**config.mk**
```make
export PLATFORM = ihp-sg13g2
export DESIGN_NAME = mc_control_fsm
export DESIGN_NICKNAME = d
export VERILOG_FILES = /design/src/rtl/mc_pkg.sv /design/src/rtl/mc_alu_decoder.sv /design/src/rtl/mc_control_fsm.sv
export SDC_FILE = /design/constraint.sdc
export NUM_CORES = 1
export LEC_CHECK = 0
export ABC_AREA = 1
export BUFFER_PORTS_ARGS = -buffer_cell sg13g2_buf_2
export CORE_UTILIZATION = 59
export CTS_BUF_LIST = sg13g2_buf_4 sg13g2_buf_8
export CTS_CLUSTER_DIAMETER = 150
export DETAILED_ROUTE_END_ITERATION = 6
export GPL_TIMING_DRIVEN = 0
export PLACE_DENSITY_LB_ADDON = 0.12
export REMOVE_ABC_BUFFERS = 1
export SETUP_SLACK_MARGIN = 0.1
export SLEW_MARGIN = 20
export SYNTH_ARGS = -nofsm -noshare
export SYNTH_HDL_FRONTEND = slang
export SYNTH_HIERARCHICAL = 1
export SYNTH_SLANG_ARGS = --single-unit
export TNS_END_PERCENT = 50
```
**constraint.sdc**
```tcl
create_clock -name clk -period 4.7 [get_ports clk]
set_clock_uncertainty 0.2 [all_clocks]
set_input_delay 0.94 -clock clk [delete_from_list [all_inputs] [get_ports clk]]
set_output_delay 0.94 -clock clk [all_outputs]
set_load 0.005 [all_outputs]
```
**src/rtl/mc_pkg.sv**
```systemverilog
// Shared encodings for the multicycle controller: states, opcodes, mux-select codes,
// ALU codes, and the per-state control word.
package mc_pkg;

    typedef enum logic [3:0] {
        S_FETCH    = 4'd0,
        S_DECODE   = 4'd1,
        S_MEMADR   = 4'd2,
        S_MEMREAD  = 4'd3,
        S_MEMWB    = 4'd4,
        S_MEMWRITE = 4'd5,
        S_EXECR    = 4'd6,
        S_EXECI    = 4'd7,
        S_ALUWB    = 4'd8,
        S_BEQ      = 4'd9,
        S_JAL      = 4'd10,
        S_HALT     = 4'd11
    } state_e;

    localparam logic [6:0] OP_LW  = 7'b0000011;
    localparam logic [6:0] OP_SW  = 7'b0100011;
    localparam logic [6:0] OP_R   = 7'b0110011;
    localparam logic [6:0] OP_I   = 7'b0010011;
    localparam logic [6:0] OP_BEQ = 7'b1100011;
    localparam logic [6:0] OP_JAL = 7'b1101111;

    localparam logic [1:0] SRCA_PC    = 2'b00;
    localparam logic [1:0] SRCA_OLDPC = 2'b01;
    localparam logic [1:0] SRCA_REG   = 2'b10;

    localparam logic [1:0] SRCB_RD2  = 2'b00;
    localparam logic [1:0] SRCB_IMM  = 2'b01;
    localparam logic [1:0] SRCB_FOUR = 2'b10;

    localparam logic [1:0] RES_ALUOUT    = 2'b00;
    localparam logic [1:0] RES_DATA      = 2'b01;
    localparam logic [1:0] RES_ALURESULT = 2'b10;

    localparam logic [2:0] IMM_I = 3'b000;
    localparam logic [2:0] IMM_S = 3'b001;
    localparam logic [2:0] IMM_B = 3'b010;
    localparam logic [2:0] IMM_J = 3'b011;

    localparam logic [2:0] ALU_ADD = 3'b000;
    localparam logic [2:0] ALU_SUB = 3'b001;
    localparam logic [2:0] ALU_AND = 3'b010;
    localparam logic [2:0] ALU_OR  = 3'b011;
    localparam logic [2:0] ALU_SLT = 3'b101;

    localparam logic [1:0] ALUOP_ADD   = 2'b00;
    localparam logic [1:0] ALUOP_SUB   = 2'b01;
    localparam logic [1:0] ALUOP_FUNCT = 2'b10;

    // branch marks BEQ, where the PC enable comes from the live zero flag
    typedef struct packed {
        logic       pc_write;
        logic       branch;
        logic       adr_src;
        logic       mem_write;
        logic       ir_write;
        logic       reg_write;
        logic [1:0] result_src;
        logic [1:0] alu_src_a;
        logic [1:0] alu_src_b;
        logic [1:0] alu_op;
    } ctrl_t;

    function automatic ctrl_t state_ctrl(input state_e s);
        ctrl_t c;
        c = '0;
        case (s)
            S_FETCH: begin
                c.ir_write   = 1'b1;
                c.pc_write   = 1'b1;
                c.alu_src_a  = SRCA_PC;
                c.alu_src_b  = SRCB_FOUR;
                c.result_src = RES_ALURESULT;
            end
            S_DECODE: begin
                c.alu_src_a = SRCA_OLDPC;
                c.alu_src_b = SRCB_IMM;
            end
            S_MEMADR: begin
                c.alu_src_a = SRCA_REG;
                c.alu_src_b = SRCB_IMM;
            end
            S_MEMREAD: c.adr_src = 1'b1;
            S_MEMWB: begin
                c.result_src = RES_DATA;
                c.reg_write  = 1'b1;
            end
            S_MEMWRITE: begin
                c.adr_src   = 1'b1;
                c.mem_write = 1'b1;
            end
            S_EXECR: begin
                c.alu_src_a = SRCA_REG;
                c.alu_src_b = SRCB_RD2;
                c.alu_op    = ALUOP_FUNCT;
            end
            S_EXECI: begin
                c.alu_src_a = SRCA_REG;
                c.alu_src_b = SRCB_IMM;
                c.alu_op    = ALUOP_FUNCT;
            end
            S_ALUWB: c.reg_write = 1'b1;
            S_BEQ: begin
                c.alu_src_a = SRCA_REG;
                c.alu_src_b = SRCB_RD2;
                c.alu_op    = ALUOP_SUB;
                c.branch    = 1'b1;
            end
            S_JAL: begin
                c.alu_src_a = SRCA_OLDPC;
                c.alu_src_b = SRCB_FOUR;
                c.pc_write  = 1'b1;
            end
            default: c = '0;
        endcase
        return c;
    endfunction

    function automatic logic [2:0] imm_sel(input logic [6:0] op);
        case (op)
            OP_SW:   return IMM_S;
            OP_BEQ:  return IMM_B;
            OP_JAL:  return IMM_J;
            default: return IMM_I;
        endcase
    endfunction

endpackage

```
**src/rtl/mc_alu_decoder.sv**
```systemverilog
// ALU control decode: the state forces add/sub, otherwise funct3 (and funct7_5 for R-type) selects.
module mc_alu_decoder
    import mc_pkg::*;
(
    input  logic [1:0] aluOp,
    input  logic [2:0] funct3,
    input  logic       funct7_5,
    input  logic       isRtype,
    output logic [2:0] aluControl
);

    always_comb begin
        aluControl = ALU_ADD;
        case (aluOp)
            ALUOP_SUB: aluControl = ALU_SUB;
            ALUOP_FUNCT: begin
                case (funct3)
                    3'b000:  aluControl = (isRtype && funct7_5) ? ALU_SUB : ALU_ADD;
                    3'b010:  aluControl = ALU_SLT;
                    3'b110:  aluControl = ALU_OR;
                    3'b111:  aluControl = ALU_AND;
                    default: aluControl = ALU_ADD;
                endcase
            end
            default: aluControl = ALU_ADD;
        endcase
    end

endmodule

```
**src/rtl/mc_control_fsm.sv**
```systemverilog
// Multicycle RV32I-subset main controller (Moore FSM with registered control word).
// Define MC_ILLEGAL_TRAP_EN to trap unknown opcodes into a sticky HALT state.
module mc_control_fsm
    import mc_pkg::*;
#(
    parameter int CNT_W   = 32,
    parameter int STATE_W = 4
) (
    input  logic               clk,
    input  logic               rst,
    input  logic [6:0]         opcode,
    input  logic [2:0]         funct3,
    input  logic               funct7_5,
    input  logic               zero,
    output logic               pcWrite,
    output logic               adrSrc,
    output logic               memWrite,
    output logic               irWrite,
    output logic               regWrite,
    output logic [1:0]         resultSrc,
    output logic [1:0]         aluSrcA,
    output logic [1:0]         aluSrcB,
    output logic [2:0]         immSrc,
    output logic [2:0]         aluControl,
    output logic [STATE_W-1:0] state,
    output logic [CNT_W-1:0]   instret,
    output logic               illegal
);

    state_e           state_q, state_d;
    ctrl_t            ctrl_q, ctrl_d;
    logic [CNT_W-1:0] instret_q, instret_d;
    logic             illegal_q, illegal_d;

    always_comb begin
        state_d = state_q;
        case (state_q)
            S_FETCH:  state_d = S_DECODE;
            S_DECODE: begin
                case (opcode)
                    OP_LW, OP_SW: state_d = S_MEMADR;
                    OP_R:         state_d = S_EXECR;
                    OP_I:         state_d = S_EXECI;
                    OP_BEQ:       state_d = S_BEQ;
                    OP_JAL:       state_d = S_JAL;
`ifdef MC_ILLEGAL_TRAP_EN
                    default:      state_d = S_HALT;
`else
                    default:      state_d = S_FETCH;
`endif
                endcase
            end
            S_MEMADR:   state_d = (opcode == OP_SW) ? S_MEMWRITE : S_MEMREAD;
            S_MEMREAD:  state_d = S_MEMWB;
            S_EXECR,
            S_EXECI,
            S_JAL:      state_d = S_ALUWB;
`ifdef MC_ILLEGAL_TRAP_EN
            S_HALT:     state_d = S_HALT;
`endif
            default:    state_d = S_FETCH;
        endcase

        // Outputs are registered from the next state so they line up with state_q
        ctrl_d = state_ctrl(state_d);

        instret_d = instret_q;
        if (state_d == S_FETCH) begin
            instret_d = instret_q + CNT_W'(1);
        end

`ifdef MC_ILLEGAL_TRAP_EN
        illegal_d = illegal_q | (state_d == S_HALT);
`else
        illegal_d = 1'b0;
`endif
    end

    always_ff @(posedge clk) begin
        if (rst) begin
            state_q   <= S_FETCH;
            ctrl_q    <= state_ctrl(S_FETCH);
            instret_q <= '0;
            illegal_q <= 1'b0;
        end else begin
            state_q   <= state_d;
            ctrl_q    <= ctrl_d;
            instret_q <= instret_d;
            illegal_q <= illegal_d;
        end
    end

    // Write enables are gated by rst so an abandoned instruction cannot commit anything
    assign pcWrite   = ~rst & (ctrl_q.pc_write | (ctrl_q.branch & zero));
    assign irWrite   = ~rst & ctrl_q.ir_write;
    assign regWrite  = ~rst & ctrl_q.reg_write;
    assign memWrite  = ~rst & ctrl_q.mem_write;
    assign adrSrc    = ctrl_q.adr_src;
    assign resultSrc = ctrl_q.result_src;
    assign aluSrcA   = ctrl_q.alu_src_a;
    assign aluSrcB   = ctrl_q.alu_src_b;
    assign immSrc    = imm_sel(opcode);
    assign state     = STATE_W'(state_q);
    assign instret   = instret_q;
    assign illegal   = illegal_q;

    mc_alu_decoder u_alu_decoder (
        .aluOp      (ctrl_q.alu_op),
        .funct3     (funct3),
        .funct7_5   (funct7_5),
        .isRtype    (state_q == S_EXECR),
        .aluControl (aluControl)
    );

endmodule

```
; ---- Word level (Yosys, flattened, before mapping)
; Index checks and enable logic that the tools add are counted.
[word_totals]
regBits = 50
elab_cells = 75
[op_classes]
n_bitwise = 7
n_reduce_logical = 12
addsub = 1
n_eq_ne = 27
muxes = 16
[op_table]
columns = operator, count
row1 = $pmux 4 s5, 3
row2 = $add 32x1->32 const B, 1
row3 = $eq 4x3->1 const B, 6
row4 = $eq 4x2->1 const B, 4
row5 = $eq 4x4->1 const B, 4
row6 = $eq 7x6->1 const B, 2
row7 = $eq 7x7->1 const B, 2
row8 = $reduce_or 2->1, 7
row9 = $pmux 3 s4, 1
row10 = $eq 4x1->1 const B, 2
row11 = $logic_not 4->1, 2
row12 = $pmux 2 s2, 2
row13 = $eq 7x2->1 const B, 1
row14 = $eq 7x5->1 const B, 1
row15 = $mux 1, 7
row16 = $eq 3x3->1 const B, 2
row17 = $pmux 2 s3, 1
row18 = $pmux 3 s2, 1
row19 = $and 1x1->1, 5
row20 = $eq 3x2->1 const B, 1
row21 = $logic_not 3->1, 1
row22 = $mux 3, 1
row23 = $reduce_or 3->1, 1
row24 = $eq 2x1->1 const B, 1
row25 = other kinds (4), 4

; ---- Longest topological paths before layout
[depth]
ltp_word = 7
mapped_depth = 16
depth_no_buf = 16

; ---- By module
; Netlist, hierarchy kept.
[modules_own_cells]
columns = mod, area_each_um2, seq_area_each_um2, instances, cells_per_inst
row1 = mc_control_fsm, 4465.2, 2351.5, 1, 306
row2 = mc_alu_decoder, 101.6, 0.0, 1, 12

; ---- Worst setup path after synthesis
; No wires, ideal clock.
[synth_timing]
path_kind = input-to-reg
startpoint = in opcode[0]
endpoint = reg instret_q[31], in the netlist instret[31]
t_required_ns = 4.375
setup_ns = 0.125
setup_slack_ns = 2.165
t_arrival_ns = 2.210
cell_stages = 14
path_cell_list = nand2_2 -> nor3_2 -> nand2_2 -> nand2_2 -> nand2_2 -> nor2_2 -> nand3_1 -> nor2_2 -> nand4_1 -> nor2_2 -> nand2_2 -> nor2b_2 -> and2_1 -> nor3_2
[synth_between]
elab_chain_cells = 5
elab_cells_between_ends = 11
[synth_lines]
columns = element, line
row1 = "start, declared", mc_control_fsm.sv:11  ; input logic [6:0] opcode,
row2 = $eq 7x6->1 / $eq 7x2->1 (equally long branches), "mc_control_fsm.sv:40, mc_control_fsm.sv:53"
row3 = $reduce_or 2->1, mc_control_fsm.sv:40  ; case (opcode)
row4 = $pmux 4 s5, mc_control_fsm.sv:40
row5 = $pmux 4 s5 *, mc_control_fsm.sv:37  ; case (state_q)
row6 = $logic_not 4->1 *, mc_control_fsm.sv:68  ; if (state_d == S_FETCH) begin
row7 = "end signal, assigned", mc_control_fsm.sv:88  ; instret_q <= instret_d;
row8 = "end, declared", mc_control_fsm.sv:32  ; logic [CNT_W-1:0] instret_q, instret_d;
; Every way passes the cells marked *; elsewhere a longest branch is shown, timed or not.
; A chain may end at the register's enable or synchronous reset.

; ---- Final worst setup path
[layout_timing]
startpoint = in opcode[3]
endpoint = reg instret_q[31], in the netlist instret[31]
; The elaborated chain is that of the path after synthesis.

==> run metrics <==
outcome=complete, no violations; effective utilization at floorplan=62.9%; Hold Path Origin=instret[27]; average routed wire per standard cell=18.5 um; worst setup slack for register-to-register paths=2.59 ns; LEAKAGE=130 nW; Avg Synthesized Cell Area=14.4 um2; All-Layer GR Usage=7.46%; Hold Path Cell Cnt=2; number of top-level pins=68; Avg Vias per Cell=5.07; P&R area growth vs syn=22.6%; fraction of layout instances using a drive strength above 1=22.5%; Metal2 wire length=4330 um; library cells used by synthesis=24; crit path launch type=input port; post-layout min period=2.68 ns; top cells by area, synth=sg13g2_dfrbpq_1, sg13g2_nor2_1, sg13g2_nor3_1; clock latency reported for the late side of the worst-skew pair=0.22 ns; Synthesis Warnings=4; setup TNS=0 ns; DR iter-0 viols=87; prevailing post-synth register cell=sg13g2_dfrbpq_1; worst path required time=4.59 ns; Slew HR=90.5%; final number of setup-violating endpoints=0; sequential-to-total area share from yosys stat=51.5%; standard-cell row count=22; TAP cells=0; area of the mapped netlist=0.00457 mm2; DR top layer=Metal4; Synth top area share=51.5%; Synth top cells by count=sg13g2_nor2_1, sg13g2_dfrbpq_1, sg13g2_nand2_1; worst-case setup margin in the final layout=2.02 ns; start of the worst register-to-register path=state[1]; area inside the core boundary=0.00726 mm2; first-pass GRT wire length=13000 um; pin slew with the least headroom to its limit=0.239 ns; signal arrival time at the worst endpoint=2.57 ns; crit path capture type=flop; Resize count post-CTS=0; DP Wirelength=6710 um; pins over their fanout limit=0; detailed-routed wire length on Metal3=3530 um; number of register bits inferred by synthesis=48; TritonCTS clock tree=done; maximum buffer depth of the clock tree=2; cell with the most instances after synthesis=sg13g2_nor2_1; wire length on Metal4=200 um; number of H-tree levels=3; Peak VDD IR=1750 uV; hold path endpoint=instret[27]; type of the setup path with the least slack=input port to flop; PD cells=134 mW/mm2; quantity of hold-fixing buffers added after cts=0; final weighted congestion of routability-driven global placement=0.522; length in cells of the worst reg-to-reg path=14; worst-case setup slack after placement=1.77 ns; number of nets with antenna violations after detailed routing=0; initial antenna violation count=0; max-cap check violation count=0; routed wire length=8060 um; part of the cycle the worst path needs=57.0%; DR DRC count=0; clock root buffer=sg13g2_buf_4; worst-path fanout max=5; FF-to-FF End=instret[31]; number of buffers inserted during clock tree synthesis=9; Die Outline Area=0.0151 mm2; Gate Count Post-Synth=318; Final Max Slew Viols=0; First-pass DRT Iterations=4; grt ovf=0; diode insertion count for antenna repair=0; final count of hold timing violations=0; Vias=2204; worst hold path type=flop to flop; die boundary width=123 um; cell type with the largest total area after synthesis=sg13g2_dfrbpq_1; I/O Buffers=65; Peak Freq=373 MHz; Die Y-Extent=123 um; post-CTS setup buffer count=0; number of global-route vias before repair=2236; CTS clk-pin slew, worst paths=0.05 ns; unrepaired setup endpoints after global routing=false; net count reported at finish=451; pin count of the biggest net entering global routing=9; clock tree sinks=48
## metal layers
layer	up-vias	global-route usage, %
Metal1	1243	-
Metal5	-	0
Metal4	0	0.306
Metal2	926	18.9
Metal3	35	11.6
## state kept, by name, indices dropped and copies added, names as in the netlist
name,flops
resultSrc,1
aluSrcA,2
ctrl_q,6
instret,32
state,4
adrSrc,1
aluSrcB,2
## power by group
group | total (mW) | internal (mW) | switching [mW]
combinational | 0.0360 | 0.0129 | 0.0231
sequential | 0.558 | 0.556 | 0.00197
clock | 0.155 | 0.0705 | 0.0844
total | 0.749 | 0.639 | 0.109
## placed cells by master, fill, tap and decap left out
cell	instances
sg13g2_buf_2	65
sg13g2_nor2_1	57
sg13g2_dfrbpq_1	48
sg13g2_tiehi	48
sg13g2_nand2_1	38
sg13g2_inv_1	36
sg13g2_nor3_1	33
sg13g2_nor2b_1	18
sg13g2_nand3_1	15
sg13g2_a21oi_1	12
sg13g2_nand4_1	10
sg13g2_nand2_2	9
sg13g2_buf_4	9
sg13g2_buf_1	8
sg13g2_nor3_2	5
sg13g2_nor2_2	5
sg13g2_inv_2	3
sg13g2_nor4_1	3
sg13g2_and2_1	3
sg13g2_o21ai_1	2
sg13g2_and3_1	2
sg13g2_tielo	2
sg13g2_nor2b_2	1
sg13g2_nand2b_1	1
sg13g2_a21o_1	1
sg13g2_inv_4	1
## area by class of cell
| cell class | instances | area (um2) |
|---|---|---|
| clock buffer | 9 | 131 |
| fill | 343 | 1670 |
| timing repair buffer | 73 | 648 |
| sequential | 48 | 2350 |
| tie | 50 | 363 |
| multi-input combinational | 215 | 1880 |
| inverter | 40 | 229 |
## worst max-delay path by stage
stage / to / slack, ns / from / cells past startpoint
5_1_grt: instret[31] / 1.79 / opcode[3] / 16
2_1_floorplan: instret[31] / 2.17 / opcode[0] / 14
3_3_place_gp: instret[31] / 1.85 / opcode[3] / 16
4_1_cts: instret[31] / 2.01 / opcode[3] / 16
3_5_place_dp: instret[31] / 1.77 / opcode[3] / 16
6_report: instret[31] / 2.02 / opcode[3] / 16
## stage by stage
step | total power [mW] | util [%] | hold WS (ns) | std cells | instance area, um2
3_3_place_gp | 0.598 | 74.5 | 0.0917 | 418 | 5410
6_report | 0.749 | 77.1 | 0.110 | 435 | 5600
4_1_cts | 0.751 | 77.1 | 0.111 | 435 | 5600
3_5_place_dp | 0.600 | 75.3 | 0.0979 | 426 | 5470
5_1_grt | 0.771 | 77.1 | 0.136 | 435 | 5600
2_1_floorplan | 0.582 | - | 0.0831 | 353 | 4820
## logic make-up after synthesis
kind of cell           after synthesis  synth area share, %
flip-flops                          48                 51.5
AND/OR/NAND/NOR                    200                 38.1
other                                2                0.318
buffers and inverters               53                 7.07
AO/OA/AOI/OAI                       15                 3.06
## critical path, stage by stage
cell and delay, ns:
sg13g2_buf_2 0.07, sg13g2_inv_1 0.04, sg13g2_nand2_2 0.05, sg13g2_nor3_2 0.16, sg13g2_nand2_2 0.11, sg13g2_nand2_2 0.05
sg13g2_nand2_2 0.09, sg13g2_nor2_2 0.09, sg13g2_nand3_1 0.17, sg13g2_nor2_2 0.15, sg13g2_nand4_1 0.21, sg13g2_nor2_2 0.14
sg13g2_nand2_2 0.08, sg13g2_nor2b_2 0.07, sg13g2_nor2_1 0.06, sg13g2_nor3_2 0.10
Power figures use the tool's default switching activity.
